**src/rtl/wiredpanda_pkg.sv**
```systemverilog
// Shared definitions for the gate bank: opcode values, the output-stage
// occupancy encoding and the bitwise gate function used by every lane.
package wiredpanda_pkg;

   localparam int OP_W = 3;

   localparam logic [OP_W-1:0] OP_AND  = 3'd0;
   localparam logic [OP_W-1:0] OP_OR   = 3'd1;
   localparam logic [OP_W-1:0] OP_XOR  = 3'd2;
   localparam logic [OP_W-1:0] OP_NOTA = 3'd3;
   localparam logic [OP_W-1:0] OP_NAND = 3'd4;
   localparam logic [OP_W-1:0] OP_NOR  = 3'd5;
   localparam logic [OP_W-1:0] OP_XNOR = 3'd6;
   localparam logic [OP_W-1:0] OP_BUF  = 3'd7;

   // Widest lane the gate function handles; callers size-cast in and out.
   localparam int GATE_MAX_W = 64;

   typedef enum logic [1:0] {
      OCC_EMPTY = 2'd0,
      OCC_ONE   = 2'd1,
      OCC_FULL  = 2'd2
   } occ_state_e;

   function automatic logic [GATE_MAX_W-1:0] gate_eval(
      input logic [OP_W-1:0]       op,
      input logic [GATE_MAX_W-1:0] a,
      input logic [GATE_MAX_W-1:0] b
   );
      logic [GATE_MAX_W-1:0] r;
      case (op)
         OP_AND:  r = a & b;
         OP_OR:   r = a | b;
         OP_XOR:  r = a ^ b;
         OP_NOTA: r = ~a;
         OP_NAND: r = ~(a & b);
         OP_NOR:  r = ~(a | b);
         OP_XNOR: r = ~(a ^ b);
         default: r = a;
      endcase
      return r;
   endfunction

endpackage

```
**src/rtl/wp_led_stretch.sv**
```systemverilog
// Retriggerable pulse stretcher: a trigger (re)loads the on-time counter,
// which then counts down; the LED is lit while the counter is nonzero.
module wp_led_stretch #(
   parameter int STRETCH = 4
) (
   input  logic clk,
   input  logic rst_n,
   input  logic trig,
   output logic led
);

   localparam int CW = $clog2(STRETCH + 1);

   logic [CW-1:0] cnt_q;
   logic [CW-1:0] cnt_d;

   // Reload rather than accumulate, so a retrigger never exceeds STRETCH.
   always_comb begin
      cnt_d = cnt_q;
      if (trig) begin
         cnt_d = CW'(STRETCH);
      end else if (cnt_q != '0) begin
         cnt_d = cnt_q - CW'(1);
      end
   end

   always_ff @(posedge clk or negedge rst_n) begin
      if (!rst_n) begin
         cnt_q <= '0;
      end else begin
         cnt_q <= cnt_d;
      end
   end

   assign led = (cnt_q != '0);

endmodule

```
**src/rtl/wiredpanda_gate_bank.sv**
```systemverilog
// CHANNELS gate lanes feeding a 2-entry skid-buffered valid/ready output,
// with one LED stretcher per lane driven by accepted (not delivered) beats.
module wiredpanda_gate_bank
   import wiredpanda_pkg::*;
#(
   parameter int CHANNELS = 4,
   parameter int WIDTH    = 1,
   parameter int STRETCH  = 4
) (
   input  logic                      clk,
   input  logic                      rst_n,
   input  logic                      in_valid,
   output logic                      in_ready,
   input  logic [OP_W*CHANNELS-1:0]  in_op,
   input  logic [WIDTH*CHANNELS-1:0] in_a,
   input  logic [WIDTH*CHANNELS-1:0] in_b,
   output logic                      out_valid,
   input  logic                      out_ready,
   output logic [WIDTH*CHANNELS-1:0] out_data,
   output logic [CHANNELS-1:0]       led
);

   localparam int DW = WIDTH * CHANNELS;

   occ_state_e    state_q;
   occ_state_e    state_d;
   logic [DW-1:0] data_q;
   logic [DW-1:0] data_d;
   logic [DW-1:0] skid_q;
   logic [DW-1:0] skid_d;
   logic          in_ready_q;
   logic          out_valid_q;

   logic [DW-1:0]       res;
   logic [CHANNELS-1:0] lane_hit;
   logic                in_xfer;
   logic                out_xfer;

   assign in_xfer  = in_valid & in_ready_q;
   assign out_xfer = out_valid_q & out_ready;

   generate
      for (genvar gi = 0; gi < CHANNELS; gi++) begin : g_lane
         assign res[WIDTH*gi +: WIDTH] = WIDTH'(gate_eval(
            in_op[OP_W*gi +: OP_W],
            GATE_MAX_W'(in_a[WIDTH*gi +: WIDTH]),
            GATE_MAX_W'(in_b[WIDTH*gi +: WIDTH])));

         assign lane_hit[gi] = in_xfer & (res[WIDTH*gi +: WIDTH] != '0);

         wp_led_stretch #(
            .STRETCH (STRETCH)
         ) u_stretch (
            .clk   (clk),
            .rst_n (rst_n),
            .trig  (lane_hit[gi]),
            .led   (led[gi])
         );
      end
   endgenerate

   // data_q is always the head of the FIFO; skid_q only holds the second beat.
   always_comb begin
      state_d = state_q;
      data_d  = data_q;
      skid_d  = skid_q;
      unique case (state_q)
         OCC_EMPTY: begin
            if (in_xfer) begin
               data_d  = res;
               state_d = OCC_ONE;
            end
         end
         OCC_ONE: begin
            case ({in_xfer, out_xfer})
               2'b10: begin
                  skid_d  = res;
                  state_d = OCC_FULL;
               end
               2'b01: state_d = OCC_EMPTY;
               2'b11: data_d  = res;
               default: ;
            endcase
         end
         OCC_FULL: begin
            if (out_xfer) begin
               data_d  = skid_q;
               state_d = OCC_ONE;
            end
         end
         default: state_d = OCC_EMPTY;
      endcase
   end

   // Handshake outputs come from the next state so in_ready never sees out_ready combinationally.
   always_ff @(posedge clk or negedge rst_n) begin
      if (!rst_n) begin
         state_q     <= OCC_EMPTY;
         data_q      <= '0;
         skid_q      <= '0;
         in_ready_q  <= 1'b1;
         out_valid_q <= 1'b0;
      end else begin
         state_q     <= state_d;
         data_q      <= data_d;
         skid_q      <= skid_d;
         in_ready_q  <= (state_d != OCC_FULL);
         out_valid_q <= (state_d != OCC_EMPTY);
      end
   end

   assign in_ready  = in_ready_q;
   assign out_valid = out_valid_q;
   assign out_data  = data_q;

endmodule

```
**config.mk**
```make
export PLATFORM = asap7
export DESIGN_NAME = wiredpanda_gate_bank
export DESIGN_NICKNAME = d
export VERILOG_FILES = /design/src/rtl/wiredpanda_pkg.sv /design/src/rtl/wp_led_stretch.sv /design/src/rtl/wiredpanda_gate_bank.sv
export SDC_FILE = /design/constraint.sdc
export NUM_CORES = 1
export LEC_CHECK = 0
export ABC_AREA = 1
export BUFFER_PORTS_ARGS = -buffer_cell BUFx2_ASAP7_75t_R
export CORE_AREA = 1.2 1.2 7.7 7.9
export CORNER = BC
export CTS_CLUSTER_DIAMETER = 40
export DETAILED_ROUTE_END_ITERATION = 8
export DIE_AREA = 0 0 8.9 9.1
export PLACE_DENSITY_LB_ADDON = 0.3
export SYNTH_ARGS = -nofsm -noshare
export SYNTH_HDL_FRONTEND = slang
export SYNTH_SLANG_ARGS = --single-unit
```
**constraint.sdc**
```tcl
# times in ps, capacitances in fF
create_clock -name clk -period 360 [get_ports clk]
set_input_delay 18 -clock clk [delete_from_list [all_inputs] [get_ports clk]]
set_output_delay 18 -clock clk [all_outputs]
set_load 5 [all_outputs]
```
Word-level counts from Yosys, hierarchy flattened
Cells that the tools add are included.

word-level totals
  flip-flop bits (word level) = 24
  output and inout port bits = 10
  logic and storage cells = 117

operators by class
  add/sub/neg operators = 4
  eq/ne operators = 33
  mux-type cells = 20
  bitwise logic cells = 34
  reduce and logical (&&, ||, !) cells = 17

operators with widths
  operator                                             number
  equality test 3 bit, second input constant           12
  one-hot mux 1 bit (7 select lines)                   4
  equality test 3 x 2 -> 1 bit, second input constant  8
  2-to-1 mux 3 bit                                     8
  NOT 1 bit                                            16
  nonzero test 3 bit                                   5
  equality test 3 x 1 -> 1 bit, second input constant  4
  zero test 3 bit                                      4
  2-to-1 mux 4 bit                                     3
  one-hot mux 4 bit (3 select lines)                   1
  subtractor 3 x 1 -> 3 bit, second input constant     4
  bitwise AND 1 bit                                    10
  nonzero test 2 bit                                   5
  equality test 2 bit, second input constant           3
  != test 2 bit, second input constant                 3
  one-hot mux 2 bit (3 select lines)                   1
  equality test 2 x 1 -> 1 bit, second input constant  2
  2-to-1 mux 2 bit                                     2
  OR 1 bit                                             4
  one-hot mux 2 bit (2 select lines)                   1
  AND reduction 4 bit                                  1
  bitwise XOR 1 bit                                    4
  zero test 2 bit                                      1
  != test 2 x 1 -> 1 bit, second input constant        1
  AND reduction 2 bit                                  1

Longest topological paths before layout
Gate-level depths: netlist (run 1).

  depth in word-level cells = 5
  gate-level depth with buffers = 7
  gate-level depth less buffers = 7

By module
From an unflattened synthesis (run 1), not the netlist that was laid out.

unflattened totals
  cells, all modules = 200
  area total of the unflattened synthesis = 24.655 um^2

by module, submodules not included
  module                times used  cells each  area each (um^2)  seq. area each (um^2)
  wiredpanda_gate_bank  1           144         16.315            4.549
  wp_led_stretch        4           14          2.085             1.137

Worst setup path after synthesis (run 1)
Ideal clock, no wire load.

  path type = reg2reg
  start point = register state_q[1]
  end point = register data_q[0] (netlist: out_data[0])
  arrival = 134.9 ps
  data required time = 345.0 ps
  setup slack = 210.1 ps
  cell stages (with the launch flop) = 6
  buffers on the path = 0
  period minus slack after synthesis = 149.9 ps
  path through = DFFASRHQNx1 > NOR2x2 > AO21x2 > NAND2x2 > AO21x1 > OAI21x1

between the ends
  longest elaborated chain between the ends = 3
  elaborated cells on any way between the ends = 9

ends and longest elaborated chain
  element                                                                line                         RTL
  from (decl)                                                            wiredpanda_gate_bank.sv:25   occ_state_e state_q;
  from (signal assigned)                                                 wiredpanda_gate_bank.sv:104  state_q <= state_d;
  equality test 2 x 1 -> 1 bit, or another cell as far along             wiredpanda_gate_bank.sv:67   unique case (state_q)
  != test 2 x 1 -> 1 bit (no source line), or another cell as far along  -
  AND reduction 4 bit (no source line)                                   -
  to (signal assigned)                                                   wiredpanda_gate_bank.sv:105  data_q <= data_d;
  to (decl)                                                              wiredpanda_gate_bank.sv:27   logic [DW-1:0] data_q;

Several ways; a longest one is shown, not always the timed one.
A chain may end at the register's enable or synchronous reset.

Worst setup path in the final report (run 1)
  start point = register in_ready_q (netlist: in_ready)
  end point = register data_q[2] (netlist: out_data[2])

between the ends
  longest elaborated chain between the ends = 4
  elaborated cells on any way between the ends = 5

ends and longest elaborated chain
  element                                   line                         RTL
  from (decl)                               wiredpanda_gate_bank.sv:31   logic in_ready_q;
  from (signal assigned)                    wiredpanda_gate_bank.sv:107  in_ready_q <= (state_d != OCC_FULL);
  bitwise AND 1 bit (*)                     wiredpanda_gate_bank.sv:39   assign in_xfer = in_valid & in_ready_q;
  equality test 2 bit                       wiredpanda_gate_bank.sv:75   case ({in_xfer, out_xfer})
  != test 2 x 1 -> 1 bit (no source line)   -
  AND reduction 4 bit (no source line) (*)  -

Every way passes the cells marked *; elsewhere a longest branch is shown, timed or not.

==> out/metrics.yaml, run 1 <==
flow_run:
  cap_violations: 0
layout:
  layout-drive-gt1-share: 0.267
  nFillCells: 237
  area_growth_pct: 20.2
  final_core_util: 0.708
  diodes: 0
  instances_no_fill: 299
  nets: 276
  finalInstanceArea_sq_um: 29.5
synthesis:
  syn_inst: 193
  ys_types: 22
  ys_ff_latch: 24
  synth_commonest_cells: "NAND2x1, NOR2x1, INVx1, DFFASRHQNx1, AOI21x1"
  synth_top_area_frac: 0.371
  ys_warn_count: 1
  avgSynthCellArea_sq_um: 0.127
  yosysMostFrequentCell: "NAND2x1"
  ys.flop_type: "DFFASRHQNx1"
  postSynth.asyncResetShare: 1.00
  ys_seq_area_frac: 0.371
  syn_area_sq_um: 24.5
  synthTopCellsByArea: "DFFASRHQNx1, NAND2x1, NOR2x1, AOI21x1, OAI21x1"
  synth_area_leader_cell: "DFFASRHQNx1"
placed_design:
  place_congestion: 0.496
  dpl.hpwl_um: 305
  port-buffer-count: 33
  dpl-instance-area_sq_um: 29.0
  place_ws_ps: 191
  post-place-cells: 292
setup_path:
  end_kind: "flop"
  r2r_slack_ps: 185
  cp.required_ps: 384
  critical_path_arrival_ps: 199
  startpoint_type: "flop"
  cp_max_fo: 11
  critPathKind: "flop to flop"
timing:
  finalCritPeriodShare: 0.486
  worst_slack_ps: 185
  post-route-min-period_ps: 175
  tightest_slew_ps: 73.2
  hold_ws_ps: 4.95
  grt_setup_unrepaired: "no"
  clock_skew_ps: 2.66
  fmax_mhz: 5720
  slew_violations: 0
  setup-violations-final: 0
  fin_tns_setup_ps: 0
  hold_violations: 0
  relSlewSlack: 0.771
floorplan:
  die_h_um: 9.10
  dieWidth_um: 8.90
  floorplan.initialDensity: 0.589
  die_area_sq_um: 81.0
  ios: 34
  rows: 24
  coreArea_sq_um: 41.6
routing:
  drcViolationCount: 0
  drtAntennaViolNets: 0
  route.vias.total: 1655
  wl_um: 361
  drt-pass1-iter-count: 3
  via_per_inst: 5.54
  wl_per_cell_um: 1.21
  first_iter_violations: 24
clocking:
  cts_sinks: 24
  numCtsBuffers: 3
  htreeDepth: 1
  root_buffer: "BUFx2"
  clockBufferDepth: 2
  postCtsSetupRepairBufs: 0
  cts.clk_slew.worst_paths_ps: 31
  cts_tree: "built"
  clock_latency_ps: 36
  cts_resized: 0
global_routing:
  overflow: 0
  grt_pass1_wl_um: 640
  grt_max_degree: 19
  grt_usage: 0.0609
  grt_pass1_vias: 1603
power:
  power_density_nw_per_um2: 19900
  peakVddDrop_v: 0.00356
  total_power_uw: 586
  leakage_nw: 13.5
outcome:
  outcome: "finished, final reports clean"
worst_hold_path:
  hold_path.class: "input pin to async pin"
cell usage in the layout, fill, tap and decap left out:
master,count
BUFx2,39
NAND2x1,28
NOR2x1,26
INVx1,25
DFFASRHQNx1,24
TIEHIx1,24
AOI21x1,18
OAI21x1,17
AO21x1,10
AND2x2,10
OA21x2,7
INVx2,4
NAND3x1,4
NOR2x2,3
AND3x1,3
INVx3,2
OAI22x1,2
NOR3x1,2
AO21x2,1
AO22x1,1
NAND2x2,1
worst paths after layout:
path,startpoint,endpoint,depth (start not counted)
worst max register to register,in_ready$_DFF_PN1_,out_data[2]$_DFFE_PN0P_,5
min in group clk,in_op[5],out_data[1]$_DFFE_PN0P_,5
worst min register to register,g_lane[3].u_stretch.cnt_q[2]$_DFFE_PN0P_,g_lane[3].u_stretch.cnt_q[2]$_DFFE_PN0P_,1
worst max-delay path,in_ready$_DFF_PN1_,out_data[2]$_DFFE_PN0P_,5
worst min-delay path,rst_n,out_data[3]$_DFFE_PN0P_,3
max in group asynchronous,rst_n,g_lane[1].u_stretch.cnt_q[1]$_DFFE_PN0P_,4
layer usage:
| metal | track usage | up-vias | wire [um] | part of all wire |
|---|---|---|---|---|
| M5 | 0.0274 | 0 | 19 | 0.053 |
| M6 | 0 | 0 | 0 | 0 |
| M7 | 0 | - | 0 | 0 |
| M1 | - | 702 | - | - |
| M3 | 0.116 | 85 | 165 | 0.46 |
| M2 | 0.136 | 852 | 139 | 0.39 |
| M4 | 0.0189 | 16 | 37 | 0.10 |
cell families after synthesis:
group,share of synthesized area
other cells,0.00178
flops,0.371
simple gates,0.302
compound gates,0.253
buf+inv,0.0725
worst max-delay path, cell delays in order, from the launching register on:
cell         delay [ps]
DFFASRHQNx1          49
NOR2x1               38
AO21x2               28
NAND2x2              16
AO21x1               21
OAI21x1               9
final cells by class:
cell class	count	area [sq um]	area share
Multi-Input combinational cell	133	13.6	0.462
Clock inverter	1	0.0729	0.00247
Sequential cell	24	9.10	0.309
Timing Repair Buffer	36	2.62	0.0891
Tie cell	24	1.05	0.0356
Tap cell	48	1.40	0.0475
Inverter	30	1.40	0.0475
Clock buffer	3	0.219	0.00742
where the power goes:
part / total, mW / leakage, nW / internal (mW) / switching (mW)
combinational: 0.336 / 10.6 / 0.135 / 0.200
clock: 0.0443 / 0.179 / 0.0131 / 0.0313
sequential: 0.206 / 2.74 / 0.169 / 0.0370
state kept, by name, summed over array words and instances, names as in the netlist:
| name | flops |
|---|---|
| g_lane.u_stretch.cnt_q | 12 |
| out_data | 4 |
| skid_q | 4 |
| state_q | 2 |
| in_ready | 1 |
| out_valid | 1 |
timing repair:
| action | in CTS | in global routing |
|---|---|---|
| hold buffers | 3 | 0 |
| hold endpoints to repair | 23 | 0 |
| endpoints found under the setup margin | 0 | 0 |
Power figures use the tool's default switching activity.
==> run 2, diff against run 1 <==
--- a/config.mk
+++ b/config.mk
@@ -7,11 +7,11 @@
 export LEC_CHECK = 0
 export ABC_AREA = 1
 export BUFFER_PORTS_ARGS = -buffer_cell BUFx2_ASAP7_75t_R
-export CORE_AREA = 1.2 1.2 7.7 7.9
+export CORE_AREA = 1.2 1.2 8.3 8.5
 export CORNER = BC
 export CTS_CLUSTER_DIAMETER = 40
 export DETAILED_ROUTE_END_ITERATION = 8
-export DIE_AREA = 0 0 8.9 9.1
+export DIE_AREA = 0 0 9.5 9.7
 export PLACE_DENSITY_LB_ADDON = 0.3
 export SYNTH_ARGS = -nofsm -noshare
 export SYNTH_HDL_FRONTEND = slang
==> constraint.sdc (replaced) <==
# times in ps, capacitances in fF
create_clock -name clk -period 150 [get_ports clk]
set_input_delay 7.5 -clock clk [delete_from_list [all_inputs] [get_ports clk]]
set_output_delay 7.5 -clock clk [all_outputs]
set_load 5 [all_outputs]
==> out/metrics.yaml, run 2 (synthesis gave the netlist of run 1 again) <==
routing:
  drt-pass1-iter-count: 4
  drtAntennaViolNets: 0
  wl_per_cell_um: 1.22
  first_iter_violations: 24
  drcViolationCount: 0
  route.vias.total: 1695
  via_per_inst: 5.36
  wl_um: 387
floorplan:
  dieWidth_um: 9.50
  die_area_sq_um: 92.2
  die_h_um: 9.70
  floorplan.initialDensity: 0.498
  rows: 26
  coreArea_sq_um: 49.3
  ios: 34
setup_path:
  crit_chain: "NOR2x2, AO21x2, NAND2x2, NAND2x1, OAI21x1"
  critPathKind: "flop to flop"
  critical_path_arrival_ps: 170
  r2r_slack_ps: 3
  cp_slowest_cell: "DFFASRHQNx1"
  r2r-start: "state_q[1]$_DFF_PN0_"
  crit_family: "flip-flops"
  ff2ff_path_depth: 5
  crit_buf_inv: 0
  end_kind: "flop"
  cp.required_ps: 173
  startpoint_type: "flop"
  cp_max_fo: 8
  reg2reg_to: "out_data[0]$_DFFE_PN0P_"
  max_stage_delay_ps: 57
layout:
  finalInstanceArea_sq_um: 30.9
  layout-drive-gt1-share: 0.303
  mostFrequentLayoutCells: "BUFx2, NAND2x1, NOR2x1"
  nFillCells: 279
  diodes: 0
  nets: 289
  final_core_util: 0.627
  instances_no_fill: 316
  largest_reg_flops: 12
  area_growth_pct: 25.9
  regMostFlops: "g_lane.u_stretch.cnt_q"
  layout.cells.most_common: "BUFx2"
timing:
  slew_violations: 0
  clock_skew_ps: 3.02
  setup-violations-final: 0
  tightest_slew_ps: 71.8
  relSlewSlack: 0.776
  post-route-min-period_ps: 147
  hold_violations: 0
  fin_tns_setup_ps: 0
  hold_ws_ps: 5.32
  finalCritPeriodShare: 0.978
  grt_setup_unrepaired: "yes"
  fmax_mhz: 6820
global_routing:
  grt_pass1_vias: 1697
  grt_pass1_wl_um: 671
  grt_max_degree: 24
  overflow: 0
  grt_usage: 0.0545
flow_run:
  cap_violations: 0
clocking:
  clock_latency_ps: 36
  root_buffer: "BUFx2"
  cts_sinks: 24
  numCtsBuffers: 3
  cts.clk_slew.worst_paths_ps: 29
  htreeDepth: 1
  clockBufferDepth: 2
  cts_tree: "built"
power:
  peakVddDrop_v: 0.00767
  p_comb_frac: 0.593
  p_int_uw: 851
  netSwitchingFraction: 0.436
  power_density_nw_per_um2: 48900
  leakage_nw: 14.7
  p_clk_frac: 0.085
  switchingPower_uw: 658
  pwr-share-seq: 0.323
placed_design:
  dpl-instance-area_sq_um: 29.3
  post-place-cells: 299
  port-buffer-count: 33
  dpl.hpwl_um: 326
  place_congestion: 0.510
worst_hold_path:
  hold_path.class: "input pin to async pin"
outcome:
  outcome: "finished, final reports clean"
[run 2: cell types whose count changed in the layout (fill, tap and decap cells not counted), sizes merged]
cell  before  now
BUF       39   53
INV       31   30
[run 2: per-stage QoR]
stage                     setup WS, ps  total power [mW]
after floorplan                  0.119              1.19
after global placement            11.1              1.32
after detailed placement          8.10              1.33
after CTS                         1.38              1.49
after global routing             -2.46              1.57
final                             3.34              1.51
[run 2: repair_timing]
item                                    4_1_cts  5_1_grt
hold buffers                                  7        0
endpoints found under the setup margin        4        7
setup buffers                                 4        2
endpoints found under the hold margin        26        0
resized for setup                             0        5
pin swaps                                     0        6
[run 2: power by group through the flow]
stage               Clock, mW  Combinational [mW]  Sequential (mW)
finish                  0.128               0.895            0.487
global route            0.137               0.939            0.495
CTS                     0.130               0.870            0.487
detailed placement          0               0.828            0.502
global placement            0               0.821            0.501
floorplan                   0               0.702            0.491
[run 2: final cells by class]
cell class	instances	area, sq um	share of cell area
multi-input combinational	133	13.7	0.442
sequential	24	9.10	0.295
inverter	30	1.40	0.0453
tie	24	1.05	0.0340
timing repair buffer	49	3.76	0.122
tap	52	1.52	0.0491
clock buffer	4	0.394	0.0127
[run 2: worst reg2reg max path, delay by kind of cell, from the launching register on]
| kind | cells | stage delay [ps] |
|---|---|---|
| DFF | 1 | 57 |
| AOI/OAI and AO/OA | 2 | 31 |
| and+or+nand+nor | 3 | 47 |
[run 2: how the worst max path moves through the flow]
stage                                             startpoint                      end  slack (ps)  cells after the start
floorplan                               state_q[1]$_DFF_PN0_  out_data[0]$_DFFE_PN0P_         0.1                      5
global placement                        state_q[0]$_DFF_PN0_  out_data[2]$_DFFE_PN0P_          11                      6
detailed placement                      state_q[1]$_DFF_PN0_  out_data[2]$_DFFE_PN0P_           8                      5
CTS                 g_lane[3].u_stretch.cnt_q[1]$_DFFE_PN0P_                   led[3]           1                      3
global route                            state_q[0]$_DFF_PN0_  out_data[0]$_DFFE_PN0P_          -2                      6
finish                                  state_q[1]$_DFF_PN0_  out_data[0]$_DFFE_PN0P_           3                      5
[run 2: per-layer routing]
metal	wire length [um]	global-route usage	vias to the layer above
M1	-	-	728
M3	187	0.110	84
M5	17	0.0240	0
M4	39	0.0170	17
M6	0	0	0
M2	142	0.114	866
M7	0	0	-
==> run 3, diff against run 2 <==
--- a/config.mk
+++ b/config.mk
@@ -5,13 +5,13 @@
 export SDC_FILE = /design/constraint.sdc
 export NUM_CORES = 1
 export LEC_CHECK = 0
-export ABC_AREA = 1
 export BUFFER_PORTS_ARGS = -buffer_cell BUFx2_ASAP7_75t_R
-export CORE_AREA = 1.2 1.2 8.3 8.5
+export CAP_MARGIN = 5
+export CORE_AREA = 1.2 1.2 7.8 8
 export CORNER = BC
 export CTS_CLUSTER_DIAMETER = 40
 export DETAILED_ROUTE_END_ITERATION = 8
-export DIE_AREA = 0 0 9.5 9.7
+export DIE_AREA = 0 0 9 9.2
 export PLACE_DENSITY_LB_ADDON = 0.3
 export SYNTH_ARGS = -nofsm -noshare
 export SYNTH_HDL_FRONTEND = slang
==> out/metrics.yaml, run 3 <==
routing:
  wl_per_cell_um: 1.47
  m4_length_um: 38
  via_per_inst: 6.00
  first_iter_violations: 32
  wl_m2_um: 136
  drtAntennaViolNets: 0
  drt-pass1-iter-count: 3
  wl_um: 365
  drcViolationCount: 0
  route.vias.total: 1488
  wl_m3_um: 178
synthesis:
  yosysMostFrequentCell: "DFFASRHQNx1"
  syn_area_sq_um: 20.9
  synth_top_area_frac: 0.435
  synth_commonest_cells: "DFFASRHQNx1, INVx1, AO21x1, AOI211x1, OA211x2"
  avgSynthCellArea_sq_um: 0.155
  syn_inst: 135
  synthTopCellsByArea: "DFFASRHQNx1, AOI211x1, AO21x1, OA211x2, AOI221x1"
  ys_ff_latch: 24
  ys_types: 25
  synth_area_leader_cell: "DFFASRHQNx1"
  ys_seq_area_frac: 0.435
  postSynth.asyncResetShare: 1.00
  ys_warn_count: 1
  ys.flop_type: "DFFASRHQNx1"
layout:
  diodes: 0
  nFillCells: 225
  final_core_util: 0.626
  nets: 226
  regMostFlops: "g_lane.u_stretch.cnt_q"
  layout.cells.most_common: "BUFx2"
  instances_no_fill: 248
  multiInputGateArea_sq_um: 10.5
  area_growth_pct: 26.7
  largest_reg_flops: 12
  final-seq-area_sq_um: 9.10
  mostFrequentLayoutCells: "BUFx2, DFFASRHQNx1, TIEHIx1"
  layout-drive-gt1-share: 0.400
power:
  switchingPower_uw: 549
  p_comb_frac: 0.512
  peakVddDrop_v: 0.00771
  netSwitchingFraction: 0.420
  pwr-share-seq: 0.415
  p_int_uw: 758
  power_density_nw_per_um2: 49400
  leakage_nw: 11.8
  p_clk_frac: 0.073
  total_power_mw: 1.31
global_routing:
  overflow: 0
  grt_pass1_vias: 1504
  grt_pass1_wl_um: 626
  grt_usage: 0.0568
  grt_max_degree: 24
timing:
  fmax_mhz: 6910
  hold_ws_ps: 3.26
  tightest_slew_ps: 75.6
  grt_setup_unrepaired: "no"
  slew_violations: 0
  finalCritPeriodShare: 0.965
  clock_skew_ps: 2.61
  relSlewSlack: 0.764
  post-route-min-period_ps: 145
  setup-violations-final: 0
  hold_violations: 0
  fin_tns_setup_ps: 0
setup_path:
  end_kind: "output pin"
  startpoint: "g_lane[1].u_stretch.cnt_q[0]$_DFFE_PN0P_"
  reg2reg_to: "out_data[0]$_DFFE_PN0P_"
  critical_path_arrival_ps: 137
  startpoint_type: "flop"
  r2r_slack_ps: 6
  crit_path_end: "led[1]"
  r2r-start: "state_q[0]$_DFF_PN0_"
  cp_max_fo: 5
  cp.required_ps: 143
  ff2ff_path_depth: 3
  critPathKind: "flop to output pin"
placed_design:
  dpl.hpwl_um: 297
  place_congestion: 0.492
  post-place-cells: 235
  port-buffer-count: 33
floorplan:
  ios: 34
  dieWidth_um: 9
  floorplan.initialDensity: 0.494
  die_h_um: 9.20
  coreArea_sq_um: 42.3
  die_area_sq_um: 82.8
  rows: 24
clocking:
  clock_latency_ps: 35
  clockBufferDepth: 2
  htreeDepth: 1
  numCtsBuffers: 3
  cts_sinks: 24
  cts_tree: "built"
  cts.clk_slew.worst_paths_ps: 28
  root_buffer: "BUFx2"
worst_hold_path:
  hp-start: "out_ready"
  hold_path.class: "input pin to flop"
flow_run:
  cap_violations: 0
outcome:
  outcome: "finished, final reports clean"
-- run 3: changes by cell type after synthesis, sizes merged, moves of 6 or more --
cell and change:
NOR2 -24, INV -14, AOI211 +8, NAND2 -26, OA211 +8, AOI21 -15
OAI21 -13, AND2 -7, AND4 +6
-- run 3: worst min-delay path by stage --
stage / end / cells past startpoint / slack [ps]
final: state_q[1]$_DFF_PN0_ / 3 / 3
after CTS: state_q[1]$_DFF_PN0_ / 3 / 3
after global routing: state_q[1]$_DFF_PN0_ / 3 / 4
after global placement: state_q[0]$_DFF_PN0_ / 1 / 21
after floorplan: in_ready$_DFF_PN1_ / 0 / -18
after detailed placement: state_q[0]$_DFF_PN0_ / 1 / 21
-- run 3: cells by family (layout without fill, tap and decap cells) --
kind of cell	count (synthesis)	after routing	synth area share
other	1	24	0.00209
xor gates and xnor gates	8	8	0.0614
buffers and inverters	23	65	0.0600
DFF	24	24	0.435
AOI/OAI and AO/OA	48	48	0.294
and+or+nand+nor	31	31	0.148
-- run 3: worst max-delay path, stage by stage (launching register included) --
cell         delay (ps)
DFFASRHQNx1          58
NAND3x1              20
BUFx2                23
-- run 3: timing repair --
action                                 CTS  global route
setup buffers                            0             1
hold buffers                             9             0
endpoints found under the hold margin   28             0
setup endpoints to repair                0             5
resized for setup                        0             1
-- run 3: power groups by stage --
| stage | registers (mW) | clock network [mW] | logic (mW) |
|---|---|---|---|
| 2_1_floorplan | 0.529 | 0 | 0.562 |
| 3_3_place_gp | 0.546 | 0 | 0.646 |
| 3_5_place_dp | 0.551 | 0 | 0.658 |
| 4_1_cts | 0.544 | 0.0959 | 0.664 |
| 5_1_grt | 0.551 | 0.102 | 0.701 |
| 6_report | 0.542 | 0.0953 | 0.670 |
-- run 3: final cells by class --
type,count,share of cell area
clock buffers,3,0.00826
multi-input cells,87,0.397
tie cells,24,0.0396
well taps,48,0.0528
flip-flops and latches,24,0.343
inverters,16,0.0275
repair buffers,46,0.131
-- run 3: layer usage --
layer / vias up / global-route usage / part of all wire
M3: 65 / 0.119 / 0.49
M7: - / 0 / 0
M6: 0 / 0 / 0
M5: 0 / 0.0191 / 0.030
M4: 12 / 0.0253 / 0.10
M1: 589 / - / -
M2: 822 / 0.112 / 0.37
-- run 3: through the flow --
stage                     area, sq um  setup WS [ps]
after floorplan                  21.9           11.0
after global routing             26.5          0.275
after detailed placement         25.5           5.86
after CTS                        26.4           3.76
after global placement           25.5           8.84
final                            26.5           5.26
